`src/rtl/piso_tx_scheduler_if.sv`:
```
// Handshake and serial-output bundle between two parallel requesters and the
// PISO transmit scheduler.
interface piso_tx_scheduler_if;
  localparam int unsigned W = 4;

  logic         en;
  logic [W-1:0] in0;
  logic [W-1:0] in1;
  logic         valid0;
  logic         valid1;
  logic         ready0;
  logic         ready1;
  logic         out;
  logic         out_valid;
  logic         first;
  logic         last;
  logic         src;
  logic         busy;

  modport master (
    output en, in0, in1, valid0, valid1,
    input  ready0, ready1, out, out_valid, first, last, src, busy
  );

  modport slave (
    input  en, in0, in1, valid0, valid1,
    output ready0, ready1, out, out_valid, first, last, src, busy
  );
endinterface

```
`src/rtl/piso_tx_scheduler.sv`:
```
// Round-robin arbiter between two 4-bit requesters that serialises the granted
// word MSB first, followed by a programmable idle gap.
module piso_tx_scheduler #(
  parameter int unsigned IDLE_GAP = 1
) (
  input logic               clk,
  input logic               rst,
  piso_tx_scheduler_if.slave bus
);
  localparam int unsigned W  = 4;
  localparam int unsigned CW = 2;
  localparam int unsigned GW = 3;

  typedef enum logic [1:0] {IDLE, SHIFT, GAP} state_t;

  state_t        state_q, state_d;
  logic [W-1:0]  sr_q, sr_d;
  logic [CW-1:0] cnt_q, cnt_d;
  logic [GW-1:0] gap_q, gap_d;
  logic          ptr_q, ptr_d;
  logic          src_q, src_d;
  logic          first_q, first_d;
  logic          last_q, last_d;
  logic          ov_q, ov_d;
  logic          busy_q, busy_d;
  logic          grant0_c, grant1_c;

  // Ties go to the requester not served last; nothing is granted under reset.
  always_comb begin
    grant0_c = 1'b0;
    grant1_c = 1'b0;
    if (state_q == IDLE && bus.en && !rst) begin
      if (bus.valid0 && bus.valid1) begin
        grant0_c = ptr_q;
        grant1_c = !ptr_q;
      end else begin
        grant0_c = bus.valid0;
        grant1_c = bus.valid1;
      end
    end
  end

  assign bus.ready0    = grant0_c;
  assign bus.ready1    = grant1_c;
  assign bus.out       = sr_q[W-1];
  assign bus.out_valid = ov_q;
  assign bus.first     = first_q;
  assign bus.last      = last_q;
  assign bus.src       = src_q;
  assign bus.busy      = busy_q;

  always_comb begin
    state_d = state_q;
    sr_d    = sr_q;
    cnt_d   = cnt_q;
    gap_d   = gap_q;
    ptr_d   = ptr_q;
    src_d   = src_q;
    first_d = 1'b0;
    last_d  = 1'b0;
    unique case (state_q)
      IDLE: begin
        if (grant0_c || grant1_c) begin
          sr_d    = grant1_c ? bus.in1 : bus.in0;
          src_d   = grant1_c;
          ptr_d   = grant1_c;
          cnt_d   = '0;
          first_d = 1'b1;
          state_d = SHIFT;
        end
      end
      SHIFT: begin
        // Four shifts with zero fill leave the register clear for IDLE/GAP.
        sr_d  = {sr_q[W-2:0], 1'b0};
        cnt_d = cnt_q + 1'b1;
        if (cnt_q == CW'(W - 1)) begin
          gap_d   = '0;
          state_d = (IDLE_GAP > 0) ? GAP : IDLE;
        end else if (cnt_q == CW'(W - 2)) begin
          last_d = 1'b1;
        end
      end
      GAP: begin
        gap_d = gap_q + 1'b1;
        if (gap_q == GW'(IDLE_GAP - 1)) state_d = IDLE;
      end
      default: state_d = IDLE;
    endcase
    ov_d   = (state_d == SHIFT);
    busy_d = (state_d != IDLE);
  end

  always_ff @(posedge clk) begin
    if (rst) begin
      state_q <= IDLE;
      sr_q    <= '0;
      cnt_q   <= '0;
      gap_q   <= '0;
      ptr_q   <= 1'b1;
      src_q   <= 1'b0;
      first_q <= 1'b0;
      last_q  <= 1'b0;
      ov_q    <= 1'b0;
      busy_q  <= 1'b0;
    end else begin
      state_q <= state_d;
      sr_q    <= sr_d;
      cnt_q   <= cnt_d;
      gap_q   <= gap_d;
      ptr_q   <= ptr_d;
      src_q   <= src_d;
      first_q <= first_d;
      last_q  <= last_d;
      ov_q    <= ov_d;
      busy_q  <= busy_d;
    end
  end
endmodule

```
`src/flat_wrapper.sv`:
```
// flat-port wrapper written by rule: the top's interface ports become plain ports
module piso_tx_scheduler_flat 
#(
  parameter int unsigned IDLE_GAP = 1
)
  (clk, rst, bus_en, bus_in0, bus_in1, bus_valid0, bus_valid1, bus_ready0, bus_ready1, bus_out, bus_out_valid, bus_first, bus_last, bus_src, bus_busy);
  piso_tx_scheduler_if bus_i ();
  input logic clk;
  input logic rst;
  input wire logic [$bits(bus_i.en)-1:0] bus_en;
  input wire logic [$bits(bus_i.in0)-1:0] bus_in0;
  input wire logic [$bits(bus_i.in1)-1:0] bus_in1;
  input wire logic [$bits(bus_i.valid0)-1:0] bus_valid0;
  input wire logic [$bits(bus_i.valid1)-1:0] bus_valid1;
  output wire logic [$bits(bus_i.ready0)-1:0] bus_ready0;
  output wire logic [$bits(bus_i.ready1)-1:0] bus_ready1;
  output wire logic [$bits(bus_i.out)-1:0] bus_out;
  output wire logic [$bits(bus_i.out_valid)-1:0] bus_out_valid;
  output wire logic [$bits(bus_i.first)-1:0] bus_first;
  output wire logic [$bits(bus_i.last)-1:0] bus_last;
  output wire logic [$bits(bus_i.src)-1:0] bus_src;
  output wire logic [$bits(bus_i.busy)-1:0] bus_busy;
  assign bus_i.en = bus_en;
  assign bus_i.in0 = bus_in0;
  assign bus_i.in1 = bus_in1;
  assign bus_i.valid0 = bus_valid0;
  assign bus_i.valid1 = bus_valid1;
  assign bus_ready0 = bus_i.ready0;
  assign bus_ready1 = bus_i.ready1;
  assign bus_out = bus_i.out;
  assign bus_out_valid = bus_i.out_valid;
  assign bus_first = bus_i.first;
  assign bus_last = bus_i.last;
  assign bus_src = bus_i.src;
  assign bus_busy = bus_i.busy;
  piso_tx_scheduler #(.IDLE_GAP(IDLE_GAP)) u_core (.clk(clk), .rst(rst), .bus(bus_i));
endmodule
```
`config.mk`:
```
export PLATFORM = asap7
export DESIGN_NAME = piso_tx_scheduler_flat
export DESIGN_NICKNAME = d
export VERILOG_FILES = /design/src/rtl/piso_tx_scheduler_if.sv /design/src/rtl/piso_tx_scheduler.sv /design/src/flat_wrapper.sv
export SDC_FILE = /design/constraint.sdc
export NUM_CORES = 1
export LEC_CHECK = 0
export BUFFER_PORTS_ARGS = -buffer_cell BUFx4_ASAP7_75t_R
export CORE_MARGIN = 0.5
export CORE_UTILIZATION = 50
export CORNER = BC
export DETAILED_ROUTE_END_ITERATION = 6
export GPL_ROUTABILITY_DRIVEN = 0
export PLACE_DENSITY_LB_ADDON = 0.15
export SKIP_LAST_GASP = 1
export SLEW_MARGIN = 20
export SYNTH_ARGS = -nofsm -noshare
export SYNTH_HDL_FRONTEND = slang
export SYNTH_SLANG_ARGS = --single-unit
```
`constraint.sdc`:
```
# times in ps, capacitances in fF
create_clock -name clk -period 340 [get_ports clk]
set_clock_uncertainty 5 [all_clocks]
set_input_delay 68 -clock clk [delete_from_list [all_inputs] [get_ports clk]]
set_output_delay 68 -clock clk [all_outputs]
set_load 10 [all_outputs]
```
* Word-level counts from Yosys, hierarchy flattened *
Index checks and enable logic that the tools add are counted.

word-level totals
  register bits after elaboration = 17

cells by class
  $add $sub $neg = 2
  equality and inequality tests = 7
  muxes and demuxes = 17
  reduce and logical (&&, ||, !) cells = 16
  bitwise logic cells = 2

operators with widths
  kind                                                   number
  two-way mux 2 bit                                      4
  two-way mux 4 bit                                      2
  one-hot mux 4 bit (2 select lines)                     1
  equality test 2 bit, second input constant             3
  two-way mux 1 bit                                      6
  one-hot mux 2 bit (3 select lines)                     1
  one-hot mux 3 bit (2 select lines)                     1
  AND reduction 2 bit                                    3
  nonzero test 2 bit                                     3
  equality test 2 x 1 -> 1 bit, second input constant    2
  one-hot mux 2 bit (2 select lines)                     1
  adder 3 x 1 -> 3 bit, second input constant            1
  logical AND 1 bit                                      3
  logical NOT 3 bit                                      1
  two-way mux 3 bit                                      1
  OR reduction 3 bit                                     1
  adder 2 x 1 -> 2 bit, second input constant            1
  logical NOT 1 bit                                      2
  logical NOT 2 bit                                      1
  inequality test 2 x 1 -> 1 bit, second input constant  1
  inequality test 2 bit, second input constant           1
  inverter 1 bit                                         2
  OR reduction 2 bit                                     1
  logical OR 1 bit                                       1

* Logic depth before layout (Yosys ltp) *
Gate-level depths: netlist (run 1).

  depth after elaboration = 8
  depth in mapped cells = 9

* Worst setup path after synthesis (run 1) *
OpenSTA, ideal clock, no wires.

  kind = in2out
  start = in rst
  end = out bus_ready0
  path slack = 95.4 ps
  arrival = 171.6 ps
  cell stages on the path = 5
  required time = 267.0 ps
  buffers on the path = 2
  cell sequence = BUFx12f > INVx8 > AND4x1 > BUFx6f > AND3x1

between the ends
  word-level cells in the longest chain between the ends = 3

ends and longest elaborated chain
  what               line                     RTL
  start, declared    flat_wrapper.sv:9        input logic rst;
  logical NOT 1 bit  piso_tx_scheduler.sv:32  if (state_q == IDLE && bus.en && !rst) begin
  logical AND 1 bit  piso_tx_scheduler.sv:32
  two-way mux 1 bit  piso_tx_scheduler.sv:32
  end, declared      flat_wrapper.sv:15       output wire logic [$bits(bus_i.ready0)-1:0] bus_ready0;

No other way between the ends.

* Worst setup path in the final report (run 1) *
Same ends and word-level chain as after synthesis.

==> flow_metrics.py, run 1 <==
metrics = {
    "outcome": {
        "status": "completed",
    },
    "cells_and_area": {
        "final_cell_mix": "BUFx4, DFFHQNx1, INVx1",
        "fill_cells": 141,
        "area_delta_synth_final_pct": 19.8,
        "diodes": 0,
        "fin_area_um2": 16.2,
        "multi_input_area_um2": 7.16,
        "seq_area_um2": 4.67,
        "final_common_cell": "BUFx4",
        "final_util_pct": 61.4,
        "nets": 130,
        "drive_gt1_share_pct": 44.0,
    },
    "sta": {
        "final-hold-violation-count": 0,
        "finalSetupViolCount": 0,
        "period_needed_ps": 273,
        "timing.slew.headroom_pct": 83.3,
        "tightest_slew_ps": 53.5,
        "fmax_mhz": 3660,
        "rsz0062_at_grt": "false",
        "setup_tns_ps": 0,
        "maxSlewViolCount": 0,
        "period_share_pct": 80.3,
    },
    "setup_path": {
        "required_ps": 267,
        "crit_fanout": 9,
        "max_stage_delay_ps": 43,
        "rrSetupSlack_ps": 149,
        "path_cells": "BUFx4, INVx8, AND4x1, AND3x1, BUFx4",
        "critPathCaptureType": "output pin",
        "cp-start-kind": "input pin",
        "worstSetupPathType": "input pin to output pin",
        "cp_slowest_cell": "AND4x1",
        "critPathArrivalTime_ps": 200,
        "cp_common_cell": "BUFx4",
    },
    "clocking": {
        "htree_levels": 1,
        "cts_root_buf": "BUFx2",
        "cts_hold_buf": 0,
        "cts.sinks": 16,
        "cts_tree": "done",
        "cts_buffer_depth": 2,
        "cts_made_buffers": 3,
        "clk_latency_ps": 32,
        "cts_resized": 0,
        "clk_pin_slew_ps": 21,
        "postCtsSetupBuffers": 0,
    },
    "drt": {
        "drc": 0,
        "via_per_inst": 6.06,
        "drtIter0Drc": 4,
        "wl_per_cell_um": 1.38,
        "firstDrtPassIters": 2,
        "routed_wl_um": 213,
        "vias": 933,
        "ant_nets": 0,
    },
    "power_and_ir_drop": {
        "power_mw": 0.160,
        "vdd.ir_drop.worst_mv": 3.80,
        "p_leak_nw": 9.41,
        "powerDensity_mw_per_mm2": 9910,
    },
    "global_route": {
        "grtUsageTotal_pct": 7.84,
        "grt_start_max_net_pins": 13,
        "overflow": 0,
        "grt_pass1_wl_um": 367,
        "grt_pass1_vias": 879,
    },
    "synthesis": {
        "synth_nets": 110,
        "syn_area_um2": 13.5,
        "synth_cell_type_count": 24,
        "ys_ff_latch": 16,
        "synth_area_per_cell_um2": 0.139,
        "ys_seq_area_share_pct": 34.6,
        "netlist_instances": 97,
        "yosys_warnings": 1,
    },
    "flow_run": {
        "maxCapViolCount": 0,
    },
    "worst_hold_path": {
        "min_path_type": "flop to flop",
    },
    "floorplan": {
        "dieWidth_um": 6.20,
        "dieArea_um2": 38.4,
        "pin_count": 21,
        "coreArea_um2": 26.3,
        "rows": 19,
        "initial_core_util_pct": 51.3,
        "die-height_um": 6.20,
    },
    "placement": {
        "dp_hpwl_um": 162,
        "place_area_um2": 15.8,
        "io_buffers": 20,
    },
}
-- state kept, by name (all words and copies together) (netlist names) --
| name | count |
|---|---|
| u_core.sr_q | 4 |
| u_core.gap_q | 3 |
| u_core.cnt_q | 2 |
| u_core.bus.busy | 1 |
| u_core.bus.first | 1 |
| u_core.bus.last | 1 |
| u_core.bus.out_valid | 1 |
| u_core.bus.src | 1 |
| u_core.ptr_q | 1 |
| u_core.state_q | 1 |
-- worst max-delay path, delay by kind of cell --
kind | cells | cell delay [ps]
AND/OR/NAND/NOR | 2 | 67
buffers and inverters | 3 | 60
-- report_power, final --
part	switching [mW]	leakage (nW)	internal [mW]
registers	0.00290	2.58	0.0753
clock network	0.0235	0.217	0.0190
logic	0.0213	6.61	0.0182
total	0.0477	9.41	0.113
-- per-stage QoR --
step	cells	hold slack [ps]	worst slack, ps
after floorplan	97	36.4	95.4
after global placement	150	39.0	69.4
after detailed placement	150	38.9	69.1
after CTS	154	39.6	68.7
after global routing	154	41.9	63.5
final	154	40.0	67.0
-- layer usage --
layer	global-route usage, %	up-vias	wire (µm)	part of all wire [%]
M1	-	379	-	-
M2	19.3	488	89	42
M3	14.1	50	99	46
M4	2.23	16	16	7.5
M5	3.14	0	7	3.3
M6	0	0	0	0
M7	0	-	0	0
-- cell type report --
type,instances,share of cell area [%]
Tap cell,38,6.85
Multi-Input combinational cell,60,44.3
Sequential cell,16,28.9
Timing Repair Buffer,20,12.6
Clock buffer,4,2.07
Inverter,16,5.32
-- cell usage after synthesis --
master	count	area (µm²)
AND2x2	2	0.175
AND3x1	8	0.700
AND4x1	3	0.306
AO21x1	1	0.0875
AOI211x1	4	0.700
AOI21x1	7	0.816
BUFx12f	2	0.525
BUFx2	2	0.146
BUFx6f	1	0.146
DFFHQNx1	16	4.67
INVx1	13	0.569
INVx2	1	0.0583
INVx4	1	0.0875
INVx8	1	0.146
NAND2x1	2	0.175
NAND2x2	1	0.146
NOR2x1	2	0.175
OA211x2	5	0.583
OA21x2	7	0.714
OA31x2	7	1.53
OAI21x1	2	0.233
OR2x2	2	0.175
OR3x1	5	0.437
OR4x1	2	0.204
-- path summary, 6_finish.rpt --
kind | cells past startpoint | end | start
setup / recovery | 5 | bus_ready0 | rst
hold / removal | 1 | u_core.gap_q[2] | u_core.gap_q[2]
setup reg to reg | 5 | u_core.sr_q[2] | u_core.bus.out_valid
hold reg to reg | 1 | u_core.gap_q[2] | u_core.gap_q[2]
-- cells by family after synthesis --
group,share of synthesized area (%)
compound gates,34.6
flops,34.6
simple gates,18.5
buf+inv,12.4
No activity file was read; power rests on OpenSTA's default activity.
==> run 2: changes to the inputs <==
ABC_AREA = 1   (was unset)
clock period = 266 ps   (was 340 ps; I/O delays follow)
==> run 2 against run 1 <==
Sequential share of layout area down 1.6 points. Area after synthesis up 0.11%. Total power grew 31%. Final cell count is 13% higher. Sequential cell count unchanged. Highest routed layer unchanged. Critical endpoint unchanged. Critical path type is now flop to output pin.
==> flow_metrics.py, run 2 <==
metrics = {
    "placement": {
        "dp_hpwl_um": 164,
        "io_buffers": 20,
        "place_area_um2": 16.8,
    },
    "floorplan": {
        "dieWidth_um": 6.20,
        "coreArea_um2": 26.3,
        "pin_count": 21,
        "die-height_um": 6.20,
        "rows": 19,
        "initial_core_util_pct": 51.4,
        "dieArea_um2": 38.4,
    },
    "clocking": {
        "postCtsSetupBuffers": 0,
        "cts_resized": 0,
        "cts_tree": "done",
        "cts_made_buffers": 3,
        "cts_root_buf": "BUFx2",
        "cts.sinks": 16,
        "cts_buffer_depth": 2,
        "htree_levels": 1,
        "cts_hold_buf": 0,
        "clk_latency_ps": 32,
        "clk_pin_slew_ps": 22,
    },
    "cells_and_area": {
        "seq_area_um2": 4.67,
        "area_delta_synth_final_pct": 26.5,
        "fill_cells": 146,
        "diodes": 0,
        "final_cell_mix": "BUFx4, DFFHQNx1, INVx1",
        "nets": 150,
        "final_common_cell": "BUFx4",
        "largest_registers": "u_core.sr_q: 4 flops, u_core.gap_q: 3 flops, u_core.cnt_q: 2 flops",
        "drive_gt1_share_pct": 33.8,
        "fin_area_um2": 17.1,
        "largest_reg_flops": 4,
        "regMostFlops": "u_core.sr_q",
        "multi_input_area_um2": 7.81,
    },
    "global_route": {
        "grtUsageTotal_pct": 7.57,
        "grt_start_max_net_pins": 14,
        "grt_pass1_vias": 857,
        "overflow": 0,
        "grt_pass1_wl_um": 345,
    },
    "sta": {
        "fmax_mhz": 3990,
        "rsz0062_at_grt": "false",
        "final-hold-violation-count": 0,
        "maxSlewViolCount": 0,
        "period_share_pct": 94.3,
        "period_needed_ps": 251,
        "timing.slew.headroom_pct": 81.8,
        "tightest_slew_ps": 58.2,
        "finalSetupViolCount": 0,
        "setup_tns_ps": 0,
    },
    "drt": {
        "drc": 0,
        "ant_nets": 0,
        "wl_per_cell_um": 1.13,
        "vias": 953,
        "routed_wl_um": 196,
        "drtIter0Drc": 36,
        "firstDrtPassIters": 2,
        "via_per_inst": 5.48,
    },
    "setup_path": {
        "crit_fanout": 4,
        "worstSetupPathType": "flop to output pin",
        "critPathCaptureType": "output pin",
        "critPathArrivalTime_ps": 193,
        "rrSetupSlack_ps": 74,
        "required_ps": 208,
        "cp-start-kind": "flop",
    },
    "synthesis": {
        "yosys_warnings": 1,
        "yosysTopAreaCell": "DFFHQNx1",
        "yosysTopAreaCellShare_pct": 34.5,
        "ys.flop_type": "DFFHQNx1",
        "netlist_instances": 111,
        "synth_comb_area_leader": "simple AND/OR/NAND/NOR gates",
        "syn_area_um2": 13.5,
        "synth_area_per_cell_um2": 0.122,
        "synth_nets": 124,
        "ys_ff_latch": 16,
        "yosysMostFrequentCell": "DFFHQNx1",
        "synth_compound_area_share_pct": 24.5,
        "synth_area_leaders": "DFFHQNx1, OAI21x1, NAND2x1",
        "synth_fa_ha_area_share_pct": 0,
        "synth-xor-area-share_pct": 0,
        "synthSimpleGateAreaFrac_pct": 33.3,
        "synth_common_cells": "DFFHQNx1, INVx1, NAND2x1",
        "synth-async-reset-ratio_pct": 0,
        "synth_cell_type_count": 20,
        "ys_seq_area_share_pct": 34.5,
    },
    "outcome": {
        "status": "completed",
    },
    "power_and_ir_drop": {
        "p_leak_nw": 10.3,
        "vdd.ir_drop.worst_mv": 5.57,
        "powerDensity_mw_per_mm2": 12300,
    },
    "worst_hold_path": {
        "min_path_type": "input pin to flop",
    },
    "flow_run": {
        "maxCapViolCount": 0,
    },
}
## run 2: changes by cell type after synthesis, moves of 5 or more
cell / change
AO21x1: +6
NAND2x1: +12
NOR2x1: +7
OA211x2: -5
OA31x2: -7
OAI21x1: +11
OR3x1: -5
## run 2: cell families (layout without fill, tap and decap cells)
kind of cell / after synthesis / count (layout)
and+or+nand+nor: 44 / 44
AOI/OAI and AO/OA: 30 / 30
DFF: 16 / 16
buffers and inverters: 21 / 46
## run 2: per-layer routing
layer / track usage, % / share of wire (%) / wire length, µm / vias to the layer above
M1: - / - / - / 403
M5: 2.77 / 2.6 / 5 / 0
M7: 0 / 0 / 0 / -
M2: 17.9 / 42 / 82 / 495
M3: 14.3 / 48 / 95 / 41
M6: 0 / 0 / 0 / 0
M4: 2.34 / 6.1 / 12 / 14
## run 2: layout make-up
class | count | area share (%)
clock buffer | 4 | 1.96
inverter | 20 | 5.63
multi-input combinational | 74 | 45.7
sequential | 16 | 27.3
tap | 38 | 6.48
timing repair buffer | 22 | 13.0
## run 2: report_power, final
part | switching (mW) | internal, mW
clock network | 0.0306 | 0.0243
registers | 0.00213 | 0.0962
logic | 0.0350 | 0.0213
## run 2: worst max-delay path: stages (launching register included)
cell	delay, ps
DFFHQNx1	55
NAND2x1	22
NOR3x1	21
NAND2x1	23
NOR2x1	9
BUFx4	27
## run 2: per-stage QoR
| stage | worst slack, ps | power (mW) | util [%] | hold WS (ps) | std cells |
|---|---|---|---|---|---|
| CTS | 14.3 | 0.211 | 65.0 | 33.6 | 174 |
| floorplan | 43.7 | 0.143 | - | 38.3 | 111 |
| global route | 8.57 | 0.216 | 65.0 | 33.5 | 174 |
| global placement | 29.9 | 0.158 | 63.7 | 40.0 | 170 |
| finish | 15.2 | 0.210 | 65.0 | 33.8 | 174 |
| detailed placement | 27.9 | 0.159 | 63.7 | 40.7 | 170 |
## run 2: final timing paths
path	startpoint	to	cells past startpoint
min	bus_in0[0]	u_core.sr_q[0]	3
max	u_core.state_q[1]	bus_ready0	5
min reg2reg	u_core.cnt_q[1]	u_core.bus.last	2
max reg2reg	u_core.state_q[1]	u_core.sr_q[3]	7
==> run 3: changes to the inputs <==
BUFFER_PORTS_ARGS = unset   (was -buffer_cell BUFx4_ASAP7_75t_R)
DONT_BUFFER_PORTS = 1   (was unset)
==> run 3 against run 2 <==
Register-to-register slack about the same. Clock power down 2%. Setup slack better by 6.8 ps.
==> flow_metrics.py, run 3 (synthesis gave the netlist of run 2 again) <==
metrics = {
    "outcome": {
        "status": "completed",
    },
    "sta": {
        "period_share_pct": 91.7,
        "fmax_mhz": 4100,
        "finalSetupViolCount": 0,
        "tightest_slew_ps": 73.2,
        "final-hold-violation-count": 0,
        "setup_tns_ps": 0,
        "timing.slew.headroom_pct": 77.1,
        "rsz0062_at_grt": "false",
        "period_needed_ps": 244,
        "maxSlewViolCount": 0,
    },
    "clocking": {
        "cts_made_buffers": 3,
        "clk_latency_ps": 32,
        "cts.sinks": 16,
        "htree_levels": 1,
        "cts_root_buf": "BUFx2",
        "clk_pin_slew_ps": 21,
        "cts_buffer_depth": 2,
        "cts_resized": 0,
        "postCtsSetupBuffers": 0,
        "cts_tree": "done",
        "cts_hold_buf": 0,
    },
    "drt": {
        "routed_wl_um": 200,
        "drtIter0Drc": 6,
        "ant_nets": 0,
        "via_per_inst": 5.41,
        "drc": 0,
        "wl_per_cell_um": 1.30,
        "firstDrtPassIters": 3,
        "vias": 833,
    },
    "cells_and_area": {
        "final_util_pct": 57.2,
        "final_cell_mix": "DFFHQNx1, INVx1, NAND2x1",
        "largest_reg_flops": 4,
        "multi_input_area_um2": 7.81,
        "area_delta_synth_final_pct": 11.4,
        "fill_cells": 142,
        "diodes": 0,
        "drive_gt1_share_pct": 22.4,
        "nets": 130,
        "seq_area_um2": 4.67,
        "regMostFlops": "u_core.sr_q",
        "final_common_cell": "DFFHQNx1",
        "largest_registers": "u_core.sr_q: 4 flops, u_core.gap_q: 3 flops, u_core.cnt_q: 2 flops",
    },
    "setup_path": {
        "path_cells": "NAND2x1, NOR3x1, BUFx3, NAND2x2, INVx2",
        "rr_worst_depth": 7,
        "critPathCaptureType": "output pin",
        "cp-start-kind": "flop",
        "crit_fanout": 5,
        "required_ps": 208,
        "max_stage_delay_ps": 55,
        "worstSetupPathType": "flop to output pin",
        "cp_slowest_cell": "DFFHQNx1",
        "critPathArrivalTime_ps": 186,
    },
    "power_and_ir_drop": {
        "p_leak_nw": 8.69,
        "vdd.ir_drop.worst_mv": 5.44,
        "powerDensity_mw_per_mm2": 13100,
    },
    "floorplan": {
        "die-height_um": 6.20,
        "coreArea_um2": 26.3,
        "dieArea_um2": 38.4,
        "rows": 19,
        "dieWidth_um": 6.20,
        "initial_core_util_pct": 51.4,
        "pin_count": 21,
    },
    "placement": {
        "io_buffers": 0,
        "dp_hpwl_um": 174,
    },
    "worst_hold_path": {
        "min_path_type": "input pin to flop",
        "whs_path_depth": 2,
    },
    "global_route": {
        "grt_pass1_wl_um": 347,
        "grt_start_max_net_pins": 14,
        "overflow": 0,
        "grtUsageTotal_pct": 7.60,
        "grt_pass1_vias": 856,
    },
    "flow_run": {
        "maxCapViolCount": 0,
    },
}
-- run 3: cell types whose count changed in the layout (fill, tap and decap cells not counted), sizes merged --
cell and change:
BUF -20
-- run 3: power breakdown --
part / internal, mW / switching [mW]
sequential: 0.0962 / 0.00216
combinational: 0.0126 / 0.0317
clock: 0.0243 / 0.0297
total: 0.133 / 0.0636
-- run 3: area by class of cell --
type                            instances  area share (%)
Clock buffer                            4            2.23
Inverter                               20            6.39
Multi-Input combinational cell         74            51.9
Tap cell                               38            7.36
Timing Repair Buffer                    2            1.16
Sequential cell                        16            31.0
-- run 3: worst paths after layout --
path	to	startpoint	slack, ps
setup / recovery	bus_ready1	u_core.state_q[1]	22
hold / removal	u_core.sr_q[0]	bus_in0[0]	16
setup reg to reg	u_core.bus.out_valid	u_core.bus.out_valid	73
hold reg to reg	u_core.bus.last	u_core.cnt_q[1]	39
-- run 3: stage by stage --
stage	power, mW	worst slack, ps	instances	area [µm²]	hold slack, ps
after floorplan	0.143	43.7	111	13.5	38.3
after global placement	0.146	62.8	150	14.7	40.0
after detailed placement	0.147	60.6	150	14.7	40.3
after CTS	0.198	22.1	154	15.1	15.8
after global routing	0.202	15.2	154	15.1	15.4
final	0.197	22.1	154	15.1	15.9
-- run 3: routing by layer --
| metal | share of wire (%) | wire, µm | vias to the layer above | global-route usage, % |
|---|---|---|---|---|
| M4 | 6.5 | 13 | 12 | 3.05 |
| M6 | 0 | 0 | 0 | 0 |
| M7 | 0 | 0 | - | 0 |
| M3 | 51 | 102 | 30 | 15.8 |
| M5 | 3.5 | 7 | 0 | 2.41 |
| M1 | - | - | 363 | - |
| M2 | 39 | 77 | 428 | 15.9 |
-- run 3: critical path, delay by kind of cell, from the launching register on --
family | cells | cell delay [ps]
AND/OR/NAND/NOR | 3 | 52
flip-flops | 1 | 55
buffers and inverters | 2 | 45
